===== src/rtl/cpu_sequencer.sv =====
// Multi-cycle instruction sequencer: fetches 32-bit instructions, evaluates the
// condition field against NZCV, drives an external combinational ALU and a
// data-memory handshake, and writes results back to a 16-entry register file.
module cpu_sequencer #(
  parameter int unsigned DATA_W      = 32,
  parameter int unsigned ADDR_W      = 16,
  parameter int unsigned PC_W        = 8,
  parameter int unsigned ACK_TIMEOUT = 255
) (
  input  logic              clk,
  input  logic              rst_n,
  input  logic              start,
  output logic              imem_req,
  output logic [PC_W-1:0]   imem_addr,
  input  logic              imem_ack,
  input  logic [31:0]       imem_rdata,
  output logic              dmem_req,
  output logic              dmem_we,
  output logic [ADDR_W-1:0] dmem_addr,
  output logic [DATA_W-1:0] dmem_wdata,
  input  logic              dmem_ack,
  input  logic [DATA_W-1:0] dmem_rdata,
  output logic [DATA_W-1:0] alu_a,
  output logic [DATA_W-1:0] alu_b,
  output logic [3:0]        alu_opcode,
  output logic [4:0]        alu_shift,
  output logic [15:0]       alu_imm,
  input  logic [DATA_W-1:0] alu_result,
  input  logic [3:0]        alu_flags,
  output logic [PC_W-1:0]   pc,
  output logic [2:0]        state,
  output logic [3:0]        flags,
  output logic              halted,
  output logic              err
);

  typedef enum logic [2:0] {
    StIdle   = 3'd0,
    StFetch  = 3'd1,
    StDecode = 3'd2,
    StExec   = 3'd3,
    StMem    = 3'd4,
    StWb     = 3'd5,
    StHalt   = 3'd6,
    StErr    = 3'd7
  } state_e;

  localparam int unsigned WAIT_W = $clog2(ACK_TIMEOUT + 1);
  // Last wait count before a missing ack becomes an error.
  localparam logic [WAIT_W-1:0] WAIT_LAST = WAIT_W'(ACK_TIMEOUT - 1);

  state_e              state_q, state_d;
  logic [PC_W-1:0]     pc_q, pc_d;
  logic [31:0]         ir_q, ir_d;
  logic [3:0]          flags_q, flags_d;
  logic [DATA_W-1:0]   mdr_q, mdr_d;
  logic [WAIT_W-1:0]   wait_q, wait_d;
  logic [DATA_W-1:0]   rf_q [16];
  logic                rf_we;
  logic [DATA_W-1:0]   rf_wdata;
  logic                cond_pass;

  // Instruction fields
  logic [3:0] ir_cond, ir_op, ir_rd, ir_rs2, ir_rs1;
  logic       ir_s;
  logic       is_load, is_store, is_mem;
  assign ir_cond  = ir_q[31:28];
  assign ir_op    = ir_q[27:24];
  assign ir_s     = ir_q[23];
  assign ir_rd    = ir_q[22:19];
  assign ir_rs2   = ir_q[18:15];
  assign ir_rs1   = ir_q[14:11];
  assign is_load  = (ir_op == 4'h8);
  assign is_store = (ir_op == 4'h9);
  assign is_mem   = is_load | is_store;

  // Bits [2:0] carry no field.
  logic ir_unused;
  assign ir_unused = ^ir_q[2:0];

  // ALU operands always reflect the current IR and register file.
  assign alu_a      = rf_q[ir_rs1];
  assign alu_b      = rf_q[ir_rs2];
  assign alu_opcode = ir_op;
  assign alu_shift  = ir_q[10:6];
  assign alu_imm    = ir_q[18:3];

  assign imem_req   = (state_q == StFetch);
  assign imem_addr  = pc_q;
  assign dmem_req   = (state_q == StMem);
  assign dmem_we    = (state_q == StMem) && is_store;
  assign dmem_addr  = rf_q[ir_rs1][ADDR_W-1:0];
  assign dmem_wdata = rf_q[ir_rd];

  assign pc     = pc_q;
  assign state  = state_q;
  assign flags  = flags_q;
  assign halted = (state_q == StHalt);
  assign err    = (state_q == StErr);

  // Condition code check against NZCV = flags_q[3:0].
  always_comb begin
    logic n, z, c, v;
    {n, z, c, v} = flags_q;
    cond_pass = 1'b0;
    case (ir_cond)
      4'h0:    cond_pass = z;
      4'h1:    cond_pass = !z;
      4'h2:    cond_pass = c;
      4'h3:    cond_pass = !c;
      4'h4:    cond_pass = n;
      4'h5:    cond_pass = !n;
      4'h6:    cond_pass = v;
      4'h7:    cond_pass = !v;
      4'h8:    cond_pass = c && !z;
      4'h9:    cond_pass = !c || z;
      4'hA:    cond_pass = (n == v);
      4'hB:    cond_pass = (n != v);
      4'hC:    cond_pass = !z && (n == v);
      4'hD:    cond_pass = z || (n != v);
      4'hE:    cond_pass = 1'b1;
      default: cond_pass = 1'b0;
    endcase
  end

  // Next-state, architectural updates and register-file write request.
  always_comb begin
    state_d  = state_q;
    pc_d     = pc_q;
    ir_d     = ir_q;
    flags_d  = flags_q;
    mdr_d    = mdr_q;
    wait_d   = '0;
    rf_we    = 1'b0;
    rf_wdata = alu_result;
    unique case (state_q)
      StIdle: begin
        if (start) begin
          state_d = StFetch;
          pc_d    = '0;
        end
      end
      StFetch: begin
        if (imem_ack) begin
          ir_d    = imem_rdata;
          state_d = StDecode;
        end else if (wait_q == WAIT_LAST) begin
          state_d = StErr;
        end else begin
          wait_d = wait_q + WAIT_W'(1);
        end
      end
      StDecode: begin
        if (ir_op == 4'hF) begin
          state_d = StHalt;
        end else if (!cond_pass) begin
          pc_d    = pc_q + PC_W'(1);
          state_d = StFetch;
        end else begin
          state_d = StExec;
        end
      end
      StExec: state_d = is_mem ? StMem : StWb;
      StMem: begin
        if (dmem_ack) begin
          if (is_load) mdr_d = dmem_rdata;
          state_d = StWb;
        end else if (wait_q == WAIT_LAST) begin
          state_d = StErr;
        end else begin
          wait_d = wait_q + WAIT_W'(1);
        end
      end
      StWb: begin
        if (!is_store) begin
          rf_we    = 1'b1;
          rf_wdata = is_load ? mdr_q : alu_result;
        end
        if (ir_s && !is_mem) flags_d = alu_flags;
        pc_d    = pc_q + PC_W'(1);
        state_d = StFetch;
      end
      default: ; // StHalt and StErr hold until reset
    endcase
  end

  // Sequencer state registers.
  always_ff @(posedge clk or negedge rst_n) begin
    if (!rst_n) begin
      state_q <= StIdle;
      pc_q    <= '0;
      ir_q    <= '0;
      flags_q <= '0;
      mdr_q   <= '0;
      wait_q  <= '0;
    end else begin
      state_q <= state_d;
      pc_q    <= pc_d;
      ir_q    <= ir_d;
      flags_q <= flags_d;
      mdr_q   <= mdr_d;
      wait_q  <= wait_d;
    end
  end

  // Register file; reads see the pre-write value during a write cycle.
  always_ff @(posedge clk or negedge rst_n) begin
    if (!rst_n) begin
      for (int i = 0; i < 16; i++) rf_q[i] <= '0;
    end else if (rf_we) begin
      rf_q[ir_rd] <= rf_wdata;
    end
  end

endmodule

===== config.mk =====
export PLATFORM = asap7
export DESIGN_NAME = cpu_sequencer
export DESIGN_NICKNAME = d
export VERILOG_FILES = /design/src/rtl/cpu_sequencer.sv
export SDC_FILE = /design/constraint.sdc
export NUM_CORES = 1
export LEC_CHECK = 0
export BUFFER_PORTS_ARGS = -buffer_cell BUFx4_ASAP7_75t_R
export CAP_MARGIN = 10
export CORE_UTILIZATION = 67
export CORNER = TC
export DETAILED_ROUTE_END_ITERATION = 8
export GPL_TIMING_DRIVEN = 0
export PLACE_DENSITY = 0.95
export SLEW_MARGIN = 0
export SYNTH_ARGS = -nofsm -noshare
export SYNTH_HDL_FRONTEND = slang
export SYNTH_SLANG_ARGS = --single-unit
export TNS_END_PERCENT = 5

===== constraint.sdc =====
# times in ps, capacitances in fF
create_clock -name clk -period 639 [get_ports clk]
set_input_delay 31.95 -clock clk [delete_from_list [all_inputs] [get_ports clk]]
set_output_delay 31.95 -clock clk [all_outputs]
set_load 2 [all_outputs]

==> summary.md, run 1 <==
| Metric | Value |
|---|---|
| Max FO, Critical Path | `10` |
| Critical R2R Launch | `ir_q[19]` |
| Global Route Usage Sum | `0.234` |
| Simple-Gate Fraction of Synth Area | `0.227` |
| XOR/XNOR Fraction of Synth Area | `0.00101` |
| Endpoint type of the worst setup path | `primary output` |
| Mapped cell area | `633 µm²` |
| Synth top area share | `0.357` |
| Root Driver | `BUFx8` |
| Max clock buf depth | `3` |
| Drt pass-1 iters | `8` |
| Netlist cell types | `36` |
| Final Hold Viols | `0` |
| Async S/R FF share, synth | `1.00` |
| I/O pin cnt | `270` |
| Worst r2r dst | `rf_q[455]` |
| Placed wire-length estimate | `15900 µm` |
| Fin crit share | `0.851` |
| Initial Utilization | `0.676` |
| Max frequency | `1840 MHz` |
| Area contributors post-synth | `DFFASRHQNx1 (36%), NAND2x1 (15%), OA211x2 (12%)` |
| Routed Antenna Nets | `0` |
| CP Cell Sequence | `BUFx2, BUFx2, BUFx2, NAND2x1, OA211x2, AO21x1, OA21x2, AO21x1, BUFx2, BUFx4` |
| Worst Hold Path EP | `wait_q[1]` |
| Setup TNS | `0 ps` |
| Drt wl/cell | `3.33 µm` |
| Hold slack | `3.83 ps` |
| RSZ-0062 raised after global routing | `no` |
| Flops & latches, synth | `596` |
| Port bufs | `266` |
| Area delta synth->final | `15.3%` |
| Complex-gate fraction of the synthesized area | `0.313` |
| Top cells by count, synth | `NAND2x1 (1073), OA211x2 (676), OA21x2 (615)` |
| CP max-delay cell | `BUFx2` |
| Mapped Avg Cell Area | `0.125 µm²` |
| Adder-Cell Fraction of Synth Area | `0` |
| Largest stage delay, worst path | `59 ps` |
| Final min period | `544 ps` |
| Core box area | `936 µm²` |
| Grt ovf | `0` |
| Leak Pwr | `0.551 µW` |
| Vias per Instance | `9.01` |
| Row cnt | `113` |
| Final Non-Filler Cells | `6527` |
| Hold path start | `dmem_ack` |
| Warnings from Yosys | `1` |
| First DRT Iteration DRCs | `2161` |
| Critical path buffer and inverter count | `5` |
| Worst EP required | `607 ps` |
| Most used cell, CP | `BUFx2` |
| Drt drc | `0` |
| Seq/Total Area, Yosys | `0.357` |
| Number of global-route vias before repair | `50315` |
| Sinks on Clock Net | `596` |
| Worst min path class | `in2reg` |
| Placed insts | `6222` |
| Main synth FF type | `DFFASRHQNx1` |
| Hold depth | `5` |
| Post-CTS Setup Inserts | `0` |
| Worst EP arrival | `512 ps` |
| Cts bufs inserted | `36` |
| Max-cap violation count | `0` |
| Reg clk slew, reported paths | `17 ps` |
| Cell count after synthesis | `5073` |
| H-Tree Depth | `2` |
| R2R setup slack | `225 ps` |
| Final WS setup | `95.5 ps` |
| Crit Path Class | `reg2out` |
| Clock tree from TritonCTS | `built` |
| Overall power | `10200 µW` |
| Largest area contributor in the netlist | `DFFASRHQNx1` |
| Share of layout cells above drive strength 1 | `0.396` |
| Die Ht | `32.7 µm` |
| Vias | `58787` |
| Maximum vdd drop | `7110 µV` |
| Worst clock skew | `14.7 ps` |
| Gpl congestion | `0.722` |
| Largest family of logic cells by synthesized area | `compound AO/OA/AOI/OAI gates` |
| Max_slew headroom | `-0.0912` |
| Largest net degree at the start of global routing | `110` |
| Worst-Skew Late Latency | `104 ps` |
| Worst-margin pin slew | `349 ps` |
| Dpl ws | `212 ps` |
| Final WL | `21700 µm` |
| Startpoint types | `register` |
| Cells on worst reg2reg path | `7` |
| Die Wd | `32.7 µm` |
| First-pass GRT wire length | `30800 µm` |
| Nets | `6321` |
| Status | `complete, but fails checks` |
| Die area | `0.00107 mm²` |
| Delay-heaviest family, CP | `buffers and inverters` |
| Setup Viol. Count Final | `0` |
| Antenna Cells | `0` |
| PD cells | `13900 mW/mm²` |
| Failing checks | `slew limit` |
| Final Max Tran Viols | `105` |
| Count leader, synth | `NAND2x1` |
[cell usage in the layout, fill, tap and decap left out, types with 3 or more instances in the layout]
master        instances
AND2x2                6
AND3x1               50
AND4x1                6
AO21x1              582
AO21x2               32
AO22x1               11
BUFx10                5
BUFx12f              18
BUFx16f              32
BUFx2               670
BUFx24                5
BUFx3                34
BUFx4               265
BUFx4f                4
BUFx6f               59
BUFx8                10
CKINVDCx5p33          4
DFFASRHQNx1         596
INVx1               368
INVx3                 7
INVx4                 4
INVx5                 3
NAND2x1            1073
NOR2x1              258
OA211x2             676
OA21x2              615
OAI21x1               4
OR2x2                 9
OR3x1               214
OR4x1                 7
TIEHIx1             596
XOR2x2                3
[through the flow]
stage / utilization / cell area, µm²
global placement: 0.742 / 694
global route: 0.780 / 730
floorplan: - / 659
detailed placement: 0.745 / 697
finish: 0.780 / 730
CTS: 0.780 / 730
[flip-flops by register name, indices dropped and copies added, names as in the netlist]
name and cells:
mdr_q 32, imem_addr 8, ir_q 29, state 3, wait_q 8, rf_q 512, flags 4
[layout make-up]
class | instances | area (µm²)
Clock inverter | 18 | 2.61
Fill cell | 4206 | 206
Timing Repair Buffer | 510 | 47.0
Sequential cell | 596 | 226
Inverter | 372 | 16.4
Multi-Input combinational cell | 3559 | 343
Tie cell | 596 | 26.1
Tap cell | 283 | 8.25
Buffer | 545 | 48.1
Clock buffer | 48 | 13.0
[per-layer routing]
| metal | global-route usage | routed length (µm) |
|---|---|---|
| M5 | 0.116 | 1870 |
| M7 | 0.00492 | 54 |
| M3 | 0.453 | 9840 |
| M4 | 0.106 | 4890 |
| M2 | 0.485 | 4900 |
| M6 | 0.000978 | 152 |
[worst register-to-register path: cells and delay by family, from the launching register on]
family	cells	stage delay [ps]
buffers and inverters	4	225
flip-flops	1	72
AND/OR/NAND/NOR	2	66
AO/OA/AOI/OAI	1	24
[logic make-up after synthesis]
logic type	Yosys count
AOI/OAI and AO/OA	1925
and+or+nand+nor	1630
xor gates and xnor gates	4
buffers and inverters	917
other	1
DFF	596
[worst max-delay path by stage]
stage                     startpoint       endpoint  cells after the start
final                       ir_q[12]   dmem_addr[1]                     10
after floorplan             ir_q[11]  dmem_addr[10]                      9
after CTS                   ir_q[12]   dmem_addr[1]                     10
after global routing        ir_q[12]   dmem_addr[1]                     10
after global placement         rst_n      rf_q[488]                      1
after detailed placement    ir_q[12]   dmem_addr[1]                     10
[where the power goes]
part | leakage, µW | internal [µW] | total [µW] | switching [µW]
Combinational | 0.430 | 3420 | 6800 | 3380
Clock | 0.0224 | 443 | 880 | 437
Sequential | 0.0988 | 1790 | 2470 | 680
[timing repair]
action / 4_1_cts / 5_1_grt
setup endpoints to repair: 0 / 0
endpoints found under the hold margin: 384 / 5
hold buffers: 238 / 1
Note: power is estimated with default switching activity, not from simulation.
==> run 2, diff against run 1 <==
--- a/config.mk
+++ b/config.mk
@@ -5,6 +5,7 @@
 export SDC_FILE = /design/constraint.sdc
 export NUM_CORES = 1
 export LEC_CHECK = 0
+export ABC_AREA = 1
 export BUFFER_PORTS_ARGS = -buffer_cell BUFx4_ASAP7_75t_R
 export CAP_MARGIN = 10
 export CORE_UTILIZATION = 67
==> run 2 against run 1 <==
Net effect:
- the flow still finishes with violations (slew limit)
- wire length rose by 0.89%
- sequential power fell by 24%
- sequential cell count did not move
- core utilization is 0.48 points higher
- largest cell class unchanged
==> summary.md, run 2 <==
| Metric | Value |
|---|---|
| First-pass GRT wire length | `30400 µm (-1.4%)` |
| Gpl congestion | `0.744 (+3.0%)` |
| Core box area | `872 µm² (-6.8%)` |
| Vias per Instance | `9.38 (+4.1%)` |
| Setup TNS | `0 ps (unchanged)` |
| Cts bufs inserted | `35 (-2.8%)` |
| Drt wl/cell | `3.68 µm (+11%)` |
| Area contributors post-synth | `DFFASRHQNx1 (38%), AO21x1 (19%), NOR2x1 (10%)` |
| Final WL | `21900 µm (+0.89%)` |
| Maximum vdd drop | `6470 µV (-9.1%)` |
| Finished Core Util | `0.785 (+0.00477)` |
| Hold slack | `7.12 ps (+3.29 ps)` |
| Reg clk slew, reported paths | `18 ps (about the same)` |
| Nets | `5765 (-8.8%)` |
| Area delta synth->final | `15.9%` |
| Port bufs | `265 (-0.38%)` |
| Final Hold Viols | `0 (unchanged)` |
| WL M3 | `9830 µm (-0.11%)` |
| Main synth FF type | `DFFASRHQNx1` |
| Setup Viol. Count Final | `0 (unchanged)` |
| Largest area contributor in the netlist | `DFFASRHQNx1` |
| Switching share of power | `0.482 (+0.0394)` |
| Drt pass-1 iters | `6 (-2)` |
| Antenna Cells | `0 (unchanged)` |
| Max clock buf depth | `3 (unchanged)` |
| Synth top area share | `0.382 (+0.0254)` |
| Placed instance area | `654 µm² (-6.1%)` |
| Worst clock skew | `13.0 ps (-1.65 ps)` |
| Max reg flops | `512 (unchanged)` |
| Die Ht | `31.7 µm (-3.2%)` |
| Row cnt | `109 (-3.5%)` |
| H-Tree Depth | `2 (unchanged)` |
| Final min period | `585 ps (+41.7 ps)` |
| Crit Path Class | `reg2out` |
| Routed Antenna Nets | `0 (unchanged)` |
| Endpoint type of the worst setup path | `primary output` |
| Cell count after synthesis | `4540 (-11%)` |
| Initial Utilization | `0.677 (+0.000899)` |
| Commonest non-fill, non-tap cells in the layout | `AO21x1 (1278), NOR2x1 (679), BUFx2 (638)` |
| Top sig layer | `M7` |
| Die Wd | `31.7 µm (-3.2%)` |
| Failing checks | `slew limit` |
| Multi-input logic area | `318 µm² (-7.2%)` |
| Fillers | `4097 (-2.6%)` |
| Vias | `55860 (-5.0%)` |
| First DRT Iteration DRCs | `2200 (+1.8%)` |
| M2 WL | `4570 µm (-6.9%)` |
| Die area | `0.00100 mm² (-6.2%)` |
| Worst-Skew Late Latency | `101 ps (-2 ps)` |
| Warnings from Yosys | `1 (unchanged)` |
| Sequential share of power | `0.242 (about the same)` |
| Share of layout cells above drive strength 1 | `0.233 (-0.162)` |
| Worst EP required | `607 ps (about the same)` |
| Leak Pwr | `0.519 µW (-5.8%)` |
| Count leader, synth | `AO21x1` |
| Startpoint types | `register` |
| PD cells | `11300 mW/mm² (-19%)` |
| Gate power share | `0.646 (-0.024)` |
| Largest regs | `rf_q: 512 flops, mdr_q: 32 flops, ir_q: 29 flops` |
| Final Max Tran Viols | `31 (-70%)` |
| I/O pin cnt | `270 (unchanged)` |
| Largest net degree at the start of global routing | `118 (+7.3%)` |
| Netlist cell types | `31 (-14%)` |
| RSZ-0062 raised after global routing | `no` |
| Sinks on Clock Net | `596 (unchanged)` |
| Seq/Total Area, Yosys | `0.382 (+0.0254)` |
| Grt ovf | `0 (unchanged)` |
| Worst-margin pin slew | `356 ps (+6.41 ps)` |
| Async S/R FF share, synth | `1.00 (unchanged)` |
| Reg with most FFs | `rf_q` |
| Post-CTS Setup Inserts | `0 (unchanged)` |
| Final Instance Area | `685 µm² (-6.2%)` |
| Int Power | `4000 µW (-29%)` |
| CTS Hold Bufs | `217 (-8.8%)` |
| Sw Pwr | `3720 µW (-17%)` |
| Drt drc | `0 (unchanged)` |
| Max-cap violation count | `0 (unchanged)` |
| Fin crit share | `0.916 (+0.0652)` |
| Worst EP arrival | `553 ps (+42 ps)` |
| Mapped Avg Cell Area | `0.130 µm² (+4.3%)` |
| Number of global-route vias before repair | `47975 (-4.7%)` |
| Max frequency | `1710 MHz (-7.1%)` |
| Top cells by count, synth | `AO21x1 (1278), NOR2x1 (679), DFFASRHQNx1 (596)` |
| Clock tree from TritonCTS | `built` |
| Global Route Usage Sum | `0.252 (+0.0175)` |
| Overall power | `7720 µW (-24%)` |
| Placed wire-length estimate | `15900 µm (+0.14%)` |
| Max_slew headroom | `-0.111 (-0.0200)` |
| FF+latch area | `226 µm² (unchanged)` |
| Clk pwr share | `0.112 (+0.025)` |
| Flops & latches, synth | `596 (unchanged)` |
| WL M4 | `4980 µm (+1.7%)` |
| Mapped cell area | `591 µm² (-6.6%)` |
| Max FO, Critical Path | `10 (unchanged)` |
| Most common cell after layout, fill and taps aside | `AO21x1` |
| Status | `complete, but fails checks` |
| Root Driver | `BUFx8` |
| Worst min path class | `in2async` |
[run 2: cell families after synthesis]
kind of cell / share of synthesized area
AOI/OAI and AO/OA: 0.367
xor gates and xnor gates: 0.000543
buffers and inverters: 0.0798
DFF: 0.382
other: 0.0000740
and+or+nand+nor: 0.170
[run 2: power groups by stage]
stage          sequential [µW]  clock [µW]  combinational, µW
6_report                  1870         864               4990
5_1_grt                   1870         875               5000
4_1_cts                   1840         843               4770
3_5_place_dp              1860           0               4710
3_3_place_gp              1860           0               4650
2_1_floorplan             1760           0               3480
[run 2: metrics by stage]
step                instances  setup WS, ps
floorplan                5135           301
global placement         5673         -23.1
detailed placement       5678           187
CTS                      5957          80.8
global route             5958          62.7
finish                   5958          53.8
[run 2: worst paths after layout]
check,from,endpoint,slack (ps),cells after the start
worst max-delay path,ir_q[11],dmem_addr[12],54,9
worst min-delay path,rst_n,mdr_q[10],7,5
worst max register to register,state[0],rf_q[359],227,8
worst min register to register,wait_q[7],wait_q[7],70,1
max in group asynchronous,rst_n,rf_q[505],314,7
min in group clk,imem_rdata[10],ir_q[10],7,5
[run 2: final cells by class]
type,count,share of cell area
clock inverter,12,0.00151
sequential,596,0.330
inverter,189,0.0122
tap,273,0.0116
clock buffer,50,0.0195
tie,596,0.0381
buffer,480,0.0566
timing repair buffer,488,0.0662
multi-input combinational,3274,0.464
[run 2: critical path, stage by stage, from the launching register on]
cell         delay [ps]
DFFASRHQNx1          92
INVx1                42
BUFx2                45
BUFx2                58
BUFx2                59
AOI21x1              17
OR3x1                41
AO22x1               39
BUFx2                24
BUFx4                26
[run 2: routing by layer]
layer,vias to the layer above,GRT usage
M4,1891,0.123
M1,17438,-
M3,8720,0.485
M5,203,0.148
M7,-,0.00183
M6,18,0.00415
M2,27590,0.494
==> run 3, diff against run 2 <==
--- a/config.mk
+++ b/config.mk
@@ -7,11 +7,13 @@
 export LEC_CHECK = 0
 export ABC_AREA = 1
 export BUFFER_PORTS_ARGS = -buffer_cell BUFx4_ASAP7_75t_R
-export CAP_MARGIN = 10
+export CAP_MARGIN = 20
 export CORE_UTILIZATION = 67
 export CORNER = TC
+export CTS_CLUSTER_SIZE = 30
 export DETAILED_ROUTE_END_ITERATION = 8
 export GPL_TIMING_DRIVEN = 0
+export MAX_ROUTING_LAYER = M5
 export PLACE_DENSITY = 0.95
 export SLEW_MARGIN = 0
 export SYNTH_ARGS = -nofsm -noshare
==> run 3 against run 2 <==
Net effect:
- the run still ends with slew limit unresolved
- sequential share of layout area unchanged
- fmax decreased by 0.64%
- sequential cell count unchanged
- final cell count unchanged
- worst setup slack got worse by 3.8 ps
- worst hold slack got worse by 2.9 ps
- sequential power about the same
- first-iteration DRC count decreased by 1.5%
- die area unchanged
- wire length increased by 0.36%
- critical path type unchanged
- critical endpoint unchanged
- largest power group unchanged
- highest routed layer is now M5
==> summary.md, run 3 (synthesis gave the netlist of run 2 again) <==
| Metric | Value |
|---|---|
| Placed wire-length estimate | `15900 µm (unchanged)` |
| Reg with most FFs | `rf_q` |
| Cts bufs inserted | `35 (unchanged)` |
| Die Ht | `31.7 µm (unchanged)` |
| Max frequency | `1700 MHz (-0.64%)` |
| Leak Pwr | `0.519 µW (unchanged)` |
| Drt wl/cell | `3.69 µm (+0.36%)` |
| Final WL | `22000 µm (+0.36%)` |
| Most common cell after layout, fill and taps aside | `AO21x1` |
| Worst min path class | `in2reg` |
| Worst-margin pin slew | `364 ps (+8.82 ps)` |
| Initial Utilization | `0.677 (unchanged)` |
| Status | `complete, but fails checks` |
| Startpoint types | `register` |
| Vias | `56044 (+0.33%)` |
| CTS Hold Bufs | `217 (unchanged)` |
| Setup Viol. Count Final | `0 (unchanged)` |
| Delay-heaviest family, CP | `buffers and inverters` |
| Worst clock skew | `15.7 ps (+2.65 ps)` |
| Commonest non-fill, non-tap cells in the layout | `AO21x1 (1278), NOR2x1 (679), BUFx2 (638)` |
| RSZ-0062 raised after global routing | `no` |
| Die area | `0.00100 mm² (unchanged)` |
| Setup TNS | `0 ps (unchanged)` |
| R2R setup slack | `222 ps (-5 ps)` |
| Largest regs | `rf_q: 512 flops, mdr_q: 32 flops, ir_q: 29 flops` |
| Gpl congestion | `0.849 (+14%)` |
| Nets | `5765 (unchanged)` |
| Row cnt | `109 (unchanged)` |
| Port bufs | `265 (unchanged)` |
| Worst Hold Path EP | `ir_q[10]` |
| Final Max Tran Viols | `52 (+68%)` |
| Drt pass-1 iters | `8 (+2)` |
| Worst EP arrival | `557 ps (+4 ps)` |
| Drt drc | `0 (unchanged)` |
| Largest net degree at the start of global routing | `118 (unchanged)` |
| Largest stage delay, worst path | `91 ps (about the same)` |
| Clock tree from TritonCTS | `built` |
| Cells on worst reg2reg path | `8 (unchanged)` |
| Worst r2r dst | `rf_q[9]` |
| Hold depth | `5` |
| Number of global-route vias before repair | `47716 (-0.54%)` |
| Crit Path Class | `reg2out` |
| Routed Antenna Nets | `0 (unchanged)` |
| Root Driver | `BUFx8` |
| Failing checks | `slew limit` |
| Share of layout cells above drive strength 1 | `0.233 (unchanged)` |
| Antenna Cells | `0 (unchanged)` |
| Max clock buf depth | `3 (unchanged)` |
| Endpoint type of the worst setup path | `primary output` |
| Critical R2R Launch | `state[0]` |
| Fin crit share | `0.922 (+0.00591)` |
| First DRT Iteration DRCs | `2166 (-1.5%)` |
| Vias per Instance | `9.41 (+0.33%)` |
| Max_slew headroom | `-0.139 (-0.0276)` |
| Worst EP required | `607 ps (about the same)` |
| Max-cap violation count | `0 (unchanged)` |
| Max reg flops | `512 (unchanged)` |
| Reg clk slew, reported paths | `21 ps (+3 ps)` |
| Worst-Skew Late Latency | `105 ps (+3 ps)` |
| Sinks on Clock Net | `596 (unchanged)` |
| Final min period | `589 ps (+3.77 ps)` |
| Final Hold Viols | `0 (unchanged)` |
| H-Tree Depth | `2 (unchanged)` |
| I/O pin cnt | `270 (unchanged)` |
| Die Wd | `31.7 µm (unchanged)` |
| Finished Core Util | `0.785 (unchanged)` |
| Most used cell, CP | `BUFx2` |
| Grt ovf | `0 (unchanged)` |
| Critical path buffer and inverter count | `6 (unchanged)` |
| Max FO, Critical Path | `10 (unchanged)` |
| CP Cell Sequence | `INVx1, BUFx2, BUFx2, BUFx2, AOI21x1, OR3x1, AO22x1, BUFx2, BUFx4` |
| Core box area | `872 µm² (unchanged)` |
| Area delta synth->final | `15.9% (unchanged)` |
| Global Route Usage Sum | `0.329 (+0.0770)` |
| CP max-delay cell | `DFFASRHQNx1` |
| Hold path start | `imem_rdata[10]` |
| Maximum vdd drop | `6570 µV (+1.7%)` |
| Post-CTS Setup Inserts | `0 (unchanged)` |
| PD cells | `11300 mW/mm² (+0.19%)` |
| First-pass GRT wire length | `30500 µm (+0.53%)` |
[run 3: worst max path at each step]
stage,startpoint,end,cells past startpoint
detailed placement,ir_q[11],dmem_addr[13],9
floorplan,state[0],imem_addr[0],10
global route,ir_q[11],dmem_addr[12],9
CTS,ir_q[11],dmem_addr[12],9
finish,ir_q[11],dmem_addr[12],9
global placement,rst_n,rf_q[412],1
[run 3: worst register-to-register path, stage by stage (launching register included)]
cell and delay, ps:
DFFASRHQNx1 82, INVx3 24, AND3x4 34, INVx3 12, AOI21x1 52, NAND2x2 46
NOR2x2 53, BUFx2 61, AO21x1 30
[run 3: stage by stage]
stage	area, µm²	worst slack [ps]	power [µW]	hold WS [ps]	instances
floorplan	617	301	5240	10.8	5135
global placement	652	-25.5	6500	64.1	5673
detailed placement	654	187	6570	42.0	5678
CTS	685	80.6	7460	0.864	5957
global route	685	62.9	7740	5.43	5958
finish	685	50.0	7730	4.21	5958
[run 3: where the power goes]
part	switching, µW	leakage (µW)	internal, µW
Combinational	2790	0.406	2210
Clock	420	0.0218	444
Sequential	525	0.0910	1340
[run 3: layer usage]
layer,vias up,GRT usage,wire length (µm)
M1,17438,-,-
M2,27798,0.505,4700
M3,8961,0.502,10100
M4,1847,0.115,5090
M5,0,0.127,2120
M6,0,-,0
M7,-,-,0
[run 3: final cells by class]
type / instances / area [µm²]
multi-input cells: 3274 / 318
flip-flops and latches: 596 / 226
fillers: 4097 / 188
repair buffers: 488 / 45.4
plain buffers: 480 / 38.8
tie cells: 596 / 26.1
clock buffers: 50 / 13.3
inverters: 189 / 8.38
well taps: 273 / 7.96
clock inverters: 12 / 1.04
